===== config.mk =====
export PLATFORM = ihp-sg13g2
export DESIGN_NAME = p1_handed
export DESIGN_NICKNAME = d
export VERILOG_FILES = /design/src/rtl/p1_handed_pkg.sv /design/src/rtl/p1_handed_sat.sv /design/src/rtl/p1_handed.sv
export SDC_FILE = /design/constraint.sdc
export NUM_CORES = 1
export LEC_CHECK = 0
export ABC_CLOCK_PERIOD_IN_PS = 1750
export BUFFER_PORTS_ARGS = -buffer_cell sg13g2_buf_1
export CORE_AREA = 24 24 87 90
export DETAILED_ROUTE_END_ITERATION = 8
export DIE_AREA = 0 0 111 114
export SETUP_SLACK_MARGIN = 0.02
export SYNTH_ARGS = -nofsm -noshare
export SYNTH_HDL_FRONTEND = slang
export SYNTH_HIERARCHICAL = 1
export SYNTH_SLANG_ARGS = --single-unit

===== constraint.sdc =====
create_clock -name clk -period 1.75 [get_ports clk]
set_input_delay 0.0875 -clock clk [delete_from_list [all_inputs] [get_ports clk]]
set_output_delay 0.0875 -clock clk [all_outputs]
set_load 0.02 [all_outputs]

===== src/rtl/p1_handed_pkg.sv =====
// Shared game-phase and hand-ownership types for the p1_handed hand tracker.
package p1_handed_pkg;

    localparam int unsigned CNT_W_DEF = 8;

    typedef enum logic [2:0] {
        IDLE      = 3'b000,
        P1_TURN   = 3'b001,
        P1_ACTION = 3'b010,
        P2_TURN   = 3'b011,
        P2_ACTION = 3'b100,
        RESOLVE   = 3'b101,
        GAME_OVER = 3'b110,
        RESERVED  = 3'b111
    } game_state_e;

    typedef enum logic [1:0] {
        NONE = 2'b00,
        P1   = 2'b01,
        P2   = 2'b10
    } owner_e;

    // Ownership implied by a game phase; RESOLVE and RESERVED keep the current owner.
    function automatic owner_e next_owner(input game_state_e st, input owner_e cur);
        owner_e nxt;
        nxt = cur;
        case (st)
            P1_TURN, P1_ACTION: nxt = P1;
            P2_TURN, P2_ACTION: nxt = P2;
            IDLE, GAME_OVER:    nxt = NONE;
            default:            nxt = cur;
        endcase
        return nxt;
    endfunction

endpackage


===== src/rtl/p1_handed_sat.sv =====
// Saturating up-counter: counts inc pulses, sticks at all-ones, synchronous active-low reset.
module sat_counter #(
    parameter int unsigned W = 8
) (
    input  logic         clk,
    input  logic         rst_n,
    input  logic         inc,
    output logic [W-1:0] cnt
);

    always_ff @(posedge clk) begin
        if (!rst_n) begin
            cnt <= '0;
        end else if (inc && (cnt != {W{1'b1}})) begin
            cnt <= cnt + W'(1);
        end
    end

endmodule


===== src/rtl/p1_handed.sv =====
// Tracks which player holds the hand from the game FSM phase, flags direct handovers.
// Define P1_HANDED_HANDOVER_CNT_EN to build the saturating handover counter.
module p1_handed
    import p1_handed_pkg::*;
#(
    parameter int unsigned CNT_W = CNT_W_DEF
) (
    input  logic             clk,
    input  logic             rst_n,
    input  logic [2:0]       state,
    output logic             p1handed,
    output logic             p2handed,
    output logic             handover,
    output logic             illegal,
    output logic [CNT_W-1:0] handover_cnt
);

    owner_e      owner;
    owner_e      owner_d;
    game_state_e st;
    logic        handover_d;

    // Next owner and direct player-to-player transfer detection
    always_comb begin
        st         = game_state_e'(state);
        owner_d    = next_owner(st, owner);
        handover_d = ((owner == P1) && (owner_d == P2)) ||
                     ((owner == P2) && (owner_d == P1));
    end

    always_ff @(posedge clk) begin
        if (!rst_n) begin
            owner    <= NONE;
            p1handed <= 1'b0;
            p2handed <= 1'b0;
            handover <= 1'b0;
            illegal  <= 1'b0;
        end else begin
            owner    <= owner_d;
            p1handed <= (owner_d == P1);
            p2handed <= (owner_d == P2);
            handover <= handover_d;
            illegal  <= (st == RESERVED);
        end
    end

`ifdef P1_HANDED_HANDOVER_CNT_EN
    // Count advances on the same edge that raises the handover pulse
    sat_counter #(
        .W (CNT_W)
    ) u_cnt (
        .clk   (clk),
        .rst_n (rst_n),
        .inc   (handover_d),
        .cnt   (handover_cnt)
    );
`else
    assign handover_cnt = '0;
`endif

endmodule


# --- Word-level counts from Yosys, hierarchy flattened ---
# Index checks and enable logic that the tools add are counted.
totals:
  regBits: 6
  latchBits: 0
  ramBits: 0
  romBits: 0
  n_memories: 0
op_classes:
  addsub: 0
  mul: 0
  n_div: 0
  magnitude_cmp: 0
  eq_ne: 10
  shifts: 0
  n_mux: 1
  n_bitwise: 0
  reduce_logical: 7
ops:
  columns: ["cell", "n"]
  rows:
  - ["3-bit == test, second input constant", 3]
  - ["3-bit by 2-bit == test with 1-bit output, second input constant", 2]
  - ["2-bit one-hot mux with 3 select lines", 1]
  - ["2-bit OR reduction", 3]
  - ["2-bit by 1-bit == test with 1-bit output, second input constant", 2]
  - ["2-bit == test, second input constant", 2]
  - ["3-bit by 1-bit == test with 1-bit output, second input constant", 1]
  - ["3-bit zero test", 1]
  - ["1-bit logical AND", 2]
  - ["1-bit logical OR", 1]

# --- Depth between registers and ports, before layout ---
# Gate-level depths: netlist (run 1).
logic_depth:
  word_depth: 6
  ltp_mapped: 4
  ltp_nobuf: 4

# --- Least setup slack after synthesis (run 1) ---
# No wires, ideal clock.
synth_timing:
  path_type: "register to register"
  startpoint: "register owner[1]"
  endpoint: "register handover"
  setup_ps: 121
  arrival_ps: 570
  required_time_ps: 1629
  setup_slack_ps: 1059
  path_stages_with_launch: 5
  path_buffers: 0
  period_less_slack_ps: 691
  cell_sequence: "dfrbpq_1 > nor2b_2 > a22oi_1 > a21o_1 > a21oi_2"
synth_via:
  elab_chain_len: 4
synth_lines:
  columns: ["element", "line", "rtl"]
  rows:
  - ["start: declaration", "p1_handed.sv:18", "owner_e owner;"]
  - ["start signal: assignment", "p1_handed.sv:39", "owner <= owner_d;"]
  - ["2-bit one-hot mux with 3 select lines", "p1_handed_pkg.sv:27", "case (st)"]
  - ["2-bit == test or 2-bit by 1-bit == test with 1-bit output (tied branches)", "p1_handed.sv:27, p1_handed.sv:28", null]
  - ["1-bit logical AND, on equally long branches", "p1_handed.sv:27, p1_handed.sv:28", null]
  - ["1-bit logical OR (*)", "p1_handed.sv:27", "handover_d = ((owner == P1) && (owner_d == P2)) ||"]
  - ["end signal: assignment", "p1_handed.sv:42", "handover <= handover_d;"]
  - ["end: declaration", "p1_handed.sv:13", "output logic handover,"]
# Mark *: on every way between the ends. The rest lies on a longest branch, timed or not.
# A chain may end at the register's enable or synchronous reset.

# --- Final worst setup path (run 1) ---
# Ends and elaborated chain as after synthesis.

==> summary.md, run 1 <==
| Metric | Value |
|---|---|
| Status | `completed` |
| Synth Cell Area | `617 um^2` |
| Syn Inst Count | `44` |
| Reg2reg end | `handover` |
| WL final | `1180 um` |
| Final Max Slew Viols | `0` |
| # rows | `16` |
| Max-fanout violation count | `0` |
| RSZ-0062 raised after global routing | `no` |
| Drt wl/cell | `20.0 um` |
| Metal4 wire length | `0 um` |
| Diode count | `0` |
| Port Buffers | `8` |
| CP endpoint | `handover` |
| PwrDens | `399 nW/um^2` |
| Measured slew at the worst slew-check pin | `0.106 ns` |
| Max frequency | `1.28 GHz` |
| # DRC | `0` |
| Root Buffer | `buf_2` |
| Layout cell share with drive strength beyond 1 | `10.2%` |
| Vias per cell | `4.61` |
| R2R Path Start | `owner[1]` |
| VDD IR max | `577 uV` |
| Post-Syn Area per Cell | `14.0 um^2` |
| Crit path kind | `reg2reg` |
| Well Taps | `0` |
| Post-CTS setup buffers | `0` |
| Die W | `111 um` |
| Worst hold path class | `in2reg` |
| Clock Path Buffers | `2` |
| Vias in the first global route | `276` |
| Max-Cap Viols | `0` |
| CP endpoint kind | `flip-flop` |
| Later-pin clock latency in the skew report | `0.14 ns` |
| Starting density of the core | `16.2%` |
| TritonCTS clock tree | `done` |
| Number of gates resized after cts | `0` |
| HPWL Detailed | `1030 um` |
| DP Cell Count | `56` |
| Global-route wire length before repair | `1640 um` |
| Clock-pin slew on the worst setup and hold paths | `0.04 ns` |
| Hold Vio Cnt, Final | `0` |
| CTS buffer count | `3` |
| CTS H-tree depth | `1` |
| Most frequent cells in the layout | `tielo, buf_1, nor2_1` |
| Clk sinks | `6` |
| CP startpoint | `owner[1]` |
| CP arrival | `0.80 ns` |
| Initial antenna violation count | `0` |
| Final Skew | `0.00243 ns` |
| Critical-path cell list | `nor2b_2 > a22oi_1 > a21o_1 > a21oi_2` |
| Gr usage total | `1.38%` |
| Layout overhead on the synthesized area | `18.5%` |
| Tmin final | `0.781 ns` |
| Metal2 wire length | `385 um` |
| Nets | `66` |
| Final Util | `19.2%` |
| Final Wtd Congestion | `0.518` |
| Worst hold slack | `0.125 ns` |
| Ports | `17` |
| Worst Setup Start Kind | `flip-flop` |
| Post-CTS Hold Buffers | `0` |
| Worst path max stage delay | `0.23 ns` |
| Cell variety after synth | `20` |
| DRT Pass-1 Iters | `3` |
| Non-Filler Instances | `59` |
| Register bit count reported by yosys | `6` |
| Slowest cell on crit path | `dfrbpq_1` |
| Seq/Total Area, Yosys | `47.6%` |
| R2r setup slk | `0.97 ns` |
| Leakage power | `191 nW` |
| R2R depth | `4` |
| WP data required | `1.77 ns` |
| Metal3 routed WL | `795 um` |
| Initial DRC count | `3` |
| Via count | `272` |
| DRT antenna net count | `0` |
| Synth warn | `3` |
| Worst Path Max Fanout | `5` |
| Largest net degree at the start of global routing | `8` |
| Placeable Area | `3800 um^2` |
| Slew HR | `95.8%` |
| Tcrit/Tclk final | `44.6%` |
| Die Y-Extent | `114 um` |
| Gr ovfl total | `0` |
| Fin Setup TNS | `0 ns` |
| Worst Hold Depth | `3` |
| Final setup violation count | `0` |
| Total die area | `12700 um^2` |
-- layout make-up --
class / instances / area, um^2
Multi-Input combinational cell: 26 / 240
Inverter: 2 / 10.9
Tie cell: 14 / 102
Timing Repair Buffer: 8 / 58.1
Sequential cell: 6 / 294
Clock buffer: 3 / 27.2
Fill cell: 288 / 3070
-- flip-flops by register name (all words and copies together) (netlist names) --
signal    count
illegal       1
handover      1
p1handed      1
owner         2
p2handed      1
-- cell families (layout without fill, tap and decap cells) --
| logic type | count (synthesis) | in the layout | share of synthesized area (%) |
|---|---|---|---|
| AND/OR/NAND/NOR | 20 | 20 | 28.2 |
| buffers and inverters | 10 | 13 | 11.2 |
| AO/OA/AOI/OAI | 6 | 6 | 10.6 |
| flip-flops | 6 | 6 | 47.6 |
| other | 2 | 14 | 2.35 |
-- Yosys cell counts (all sizes together) --
cell type | n | area (um^2)
o21ai | 1 | 9.07
or2 | 1 | 9.07
and2 | 1 | 9.07
nor2b | 3 | 30.8
nand2b | 2 | 18.1
a21o | 1 | 12.7
a22oi | 1 | 10.8
nand2 | 3 | 21.8
inv | 2 | 10.9
dfrbpq | 6 | 294
tiehi | 1 | 7.26
nor2 | 7 | 50.8
a21oi | 3 | 32.7
nand3 | 1 | 9.07
or4 | 1 | 16.3
nor3 | 1 | 9.07
buf | 8 | 58.1
tielo | 1 | 7.26
-- worst min path at each step --
stage	slack [ns]	to	start
CTS	0.12	owner[1]	rst_n
detailed placement	0.28	owner[1]	rst_n
finish	0.12	owner[1]	rst_n
global placement	0.28	owner[1]	rst_n
floorplan	0.17	illegal	state[1]
global route	0.14	owner[1]	rst_n
-- report_power, final --
part / internal (W) / total (W) / switching, W
logic: 0.00000978 / 0.0000327 / 0.0000229
registers: 0.000193 / 0.000195 / 0.00000229
clock network: 0.0000336 / 0.0000637 / 0.0000299
-- per-stage QoR --
step | cell area (um^2) | setup slack, ns | power, W
global placement | 704 | 1.02 | 0.000228
finish | 731 | 0.969 | 0.000292
global route | 731 | 0.914 | 0.000303
detailed placement | 704 | 0.983 | 0.000229
CTS | 731 | 0.971 | 0.000293
floorplan | 704 | 1.06 | 0.000223
-- critical path, delay by kind of cell, from the launching register on --
family | cells | cell delay, ns
simple gates | 1 | 0.16
compound gates | 3 | 0.28
flops | 1 | 0.23
-- routing by layer --
| layer | global-route usage, % | vias to the layer above | share of wire [%] |
|---|---|---|---|
| Metal5 | 0 | - | 0 |
| Metal3 | 3.18 | 0 | 67 |
| Metal2 | 2.16 | 119 | 33 |
| Metal4 | 0 | 0 | 0 |
| Metal1 | - | 153 | - |
(Power assumes the default switching activity.)
==> run 2: changes to the inputs <==
--- a/config.mk
+++ b/config.mk
@@ -5,7 +5,7 @@
 export SDC_FILE = /design/constraint.sdc
 export NUM_CORES = 1
 export LEC_CHECK = 0
-export ABC_CLOCK_PERIOD_IN_PS = 1750
+export ABC_CLOCK_PERIOD_IN_PS = 800
 export BUFFER_PORTS_ARGS = -buffer_cell sg13g2_buf_1
 export CORE_AREA = 24 24 87 90
 export DETAILED_ROUTE_END_ITERATION = 8
==> constraint.sdc (replaced) <==
create_clock -name clk -period 0.8 [get_ports clk]
set_input_delay 0.04 -clock clk [delete_from_list [all_inputs] [get_ports clk]]
set_output_delay 0.04 -clock clk [all_outputs]
set_load 0.02 [all_outputs]
==> run 2 against run 1 <==
Effect of this change:
- first-iteration DRC count grew to 4.0 times the previous value
- register-to-register slack worse by 0.91 ns
- final cell count is 1.7% higher
- hold slack worse by 0.042 ns
- non-clock buffer count is 1 higher
- sequential share of layout area is 0.25 points lower
- die area stayed put
- count of clock-buffer cells in the layout stayed put
- final area is 1.2% higher
- largest cell class unchanged
- wire length is 1.9% higher
- global-route usage is 0.058 points higher
==> summary.md, run 2 (synthesis results as in run 1) <==
| Metric | Value |
|---|---|
| Multi-input combinational cell area | `240 um^2 (unchanged)` |
| Via count | `280 (+2.9%)` |
| Starting density of the core | `16.2% (unchanged)` |
| Root Buffer | `buf_2` |
| Largest reg by FF count | `owner` |
| Final Wtd Congestion | `0.517 (-0.17%)` |
| Diode count | `0 (unchanged)` |
| CP startpoint | `owner[1]` |
| Hold Vio Cnt, Final | `0 (unchanged)` |
| Initial antenna violation count | `0 (unchanged)` |
| Global-route wire length before repair | `1780 um (+8.3%)` |
| VDD IR max | `2360 uV (+310%)` |
| WP data required | `0.82 ns (-0.95 ns)` |
| # rows | `16 (unchanged)` |
| Status | `completed` |
| Nets | `67 (+1.5%)` |
| Placeable Area | `3800 um^2 (unchanged)` |
| RSZ-0062 raised after global routing | `no` |
| Sw Pwr | `0.000115 W (+110%)` |
| Later-pin clock latency in the skew report | `0.14 ns (about the same)` |
| Drt wl/cell | `20.0 um (+0.17%)` |
| DRT antenna net count | `0 (unchanged)` |
| Max-fanout violation count | `0 (unchanged)` |
| R2R depth | `4 (unchanged)` |
| Worst hold path class | `in2reg` |
| Max reg flops | `2 (unchanged)` |
| Die W | `111 um (unchanged)` |
| Clock-pin slew on the worst setup and hold paths | `0.04 ns (about the same)` |
| CP endpoint | `handover` |
| CP endpoint kind | `flip-flop` |
| Largest net degree at the start of global routing | `8 (unchanged)` |
| Fin Setup TNS | `0 ns (unchanged)` |
| Vias in the first global route | `317 (+15%)` |
| Max-Cap Viols | `0 (unchanged)` |
| Well Taps | `0 (unchanged)` |
| Worst Path Max Fanout | `4 (-1)` |
| Post-CTS Hold Buffers | `0 (unchanged)` |
| Final instance area | `740 um^2 (+1.2%)` |
| PwrDens | `858 nW/um^2 (+120%)` |
| Gr usage total | `1.44% (+0.058 points)` |
| # DRC | `0 (unchanged)` |
| Final setup violation count | `0 (unchanged)` |
| Port Buffers | `8 (unchanged)` |
| Sw Ratio | `18.2% (-0.70 points)` |
| Final Skew | `0.00424 ns (+0.00181 ns)` |
| Total die area | `12700 um^2 (unchanged)` |
| Worst Setup Start Kind | `flip-flop` |
| Combinational share of power | `11.7% (+0.5 points)` |
| TritonCTS clock tree | `done` |
| CTS H-tree depth | `1 (unchanged)` |
| Final Max Slew Viols | `0 (unchanged)` |
| Area after DPL | `704 um^2 (unchanged)` |
| Max frequency | `1.35 GHz (+5.6%)` |
| Vias per cell | `4.67 (+1.2%)` |
| R2R Path Start | `owner[1]` |
| Reg2reg end | `handover` |
| Layout overhead on the synthesized area | `20.0%` |
| Most common cell after layout, fill and taps aside | `buf_1` |
| CP arrival | `0.76 ns (-0.04 ns)` |
| Ports | `17 (unchanged)` |
| R2r setup slk | `0.06 ns (-0.91 ns)` |
| Gr ovfl total | `0 (unchanged)` |
| Seq pwr share | `67.4% (+0.4 points)` |
| Power share of the clock group | `20.9% (-0.9 points)` |
| FF/Latch Area | `296 um^2 (+0.62%)` |
| Layout cell share with drive strength beyond 1 | `11.7% (+1.5 points)` |
| CTS buffer count | `3 (unchanged)` |
| Internal power | `0.000520 W (+120%)` |
| Measured slew at the worst slew-check pin | `0.114 ns (+0.00761 ns)` |
| Tmin final | `0.740 ns (-0.0412 ns)` |
| Initial DRC count | `12 (+9)` |
| Fill count | `289 (+0.35%)` |
| Tcrit/Tclk final | `92.5% (+48 points)` |
| Clk sinks | `6 (unchanged)` |
| Die Y-Extent | `114 um (unchanged)` |
| Most frequent cells in the layout | `buf_1, tielo, nor2_1` |
| Clock Path Buffers | `2 (unchanged)` |
| DRT Pass-1 Iters | `2 (-1)` |
| Crit path kind | `reg2reg` |
| Leakage power | `190 nW (-0.73%)` |
| HPWL Detailed | `1040 um (+0.74%)` |
| Slew HR | `95.5% (-0.30 points)` |
| WL final | `1200 um (+1.9%)` |
## run 2: cell types whose count changed in the layout (fill, tap and decap cells not counted)
cell      before  now
buf_1          8    9
dfrbpq_1       6    5
dfrbpq_2       0    1
## run 2: area by class of cell
class                   instances  share of cell area [%]
clock buffers                   3                    3.68
inverters                       2                    1.47
tie cells                      14                    13.7
repair buffers                  9                    8.82
multi-input cells              26                    32.4
flip-flops and latches          6                    40.0
## run 2: worst min path at each step
stage,startpoint,depth (start not counted),end
4_1_cts,rst_n,3,owner[1]
3_5_place_dp,rst_n,3,owner[1]
6_report,rst_n,3,p2handed
2_1_floorplan,state[1],2,illegal
5_1_grt,rst_n,3,owner[1]
3_3_place_gp,rst_n,3,owner[1]
## run 2: routing by layer
metal   up-vias  wire length (um)  global-route usage, %
Metal3        0               803                   3.38
Metal5        -                 0                      0
Metal4        0                 0                      0
Metal1      155                 -                      -
Metal2      125               398                   2.16
## run 2: what timing repair did
action,in CTS,in global routing
hold endpoints to repair,0,0
setup buffers,0,1
gates resized for setup,0,1
endpoints found under the setup margin,0,1
## run 2: per-stage QoR
step	worst slack, ns	std cells	power [W]	hold WS, ns	utilization [%]
4_1_cts	0.0256	59	0.000636	0.0839	19.2
2_1_floorplan	0.109	56	0.000488	0.127	-
5_1_grt	0.0133	60	0.000665	0.0976	19.5
6_report	0.0602	60	0.000635	0.0831	19.5
3_5_place_dp	0.0478	56	0.000501	0.239	18.5
3_3_place_gp	0.0780	56	0.000500	0.237	18.5
## run 2: worst max-delay path, stage by stage, from the launching register on
cell      delay (ns)
dfrbpq_2        0.20
nor2b_2         0.13
a22oi_1         0.08
a21o_1          0.13
a21oi_2         0.07
## run 2: power by group through the flow
stage	Sequential, W	Clock [W]	Combinational, W
after floorplan	0.000436	0	0.0000525
after global placement	0.000431	0	0.0000686
after detailed placement	0.000432	0	0.0000692
after CTS	0.000427	0.000139	0.0000692
after global routing	0.000428	0.000153	0.0000846
final	0.000428	0.000133	0.0000746
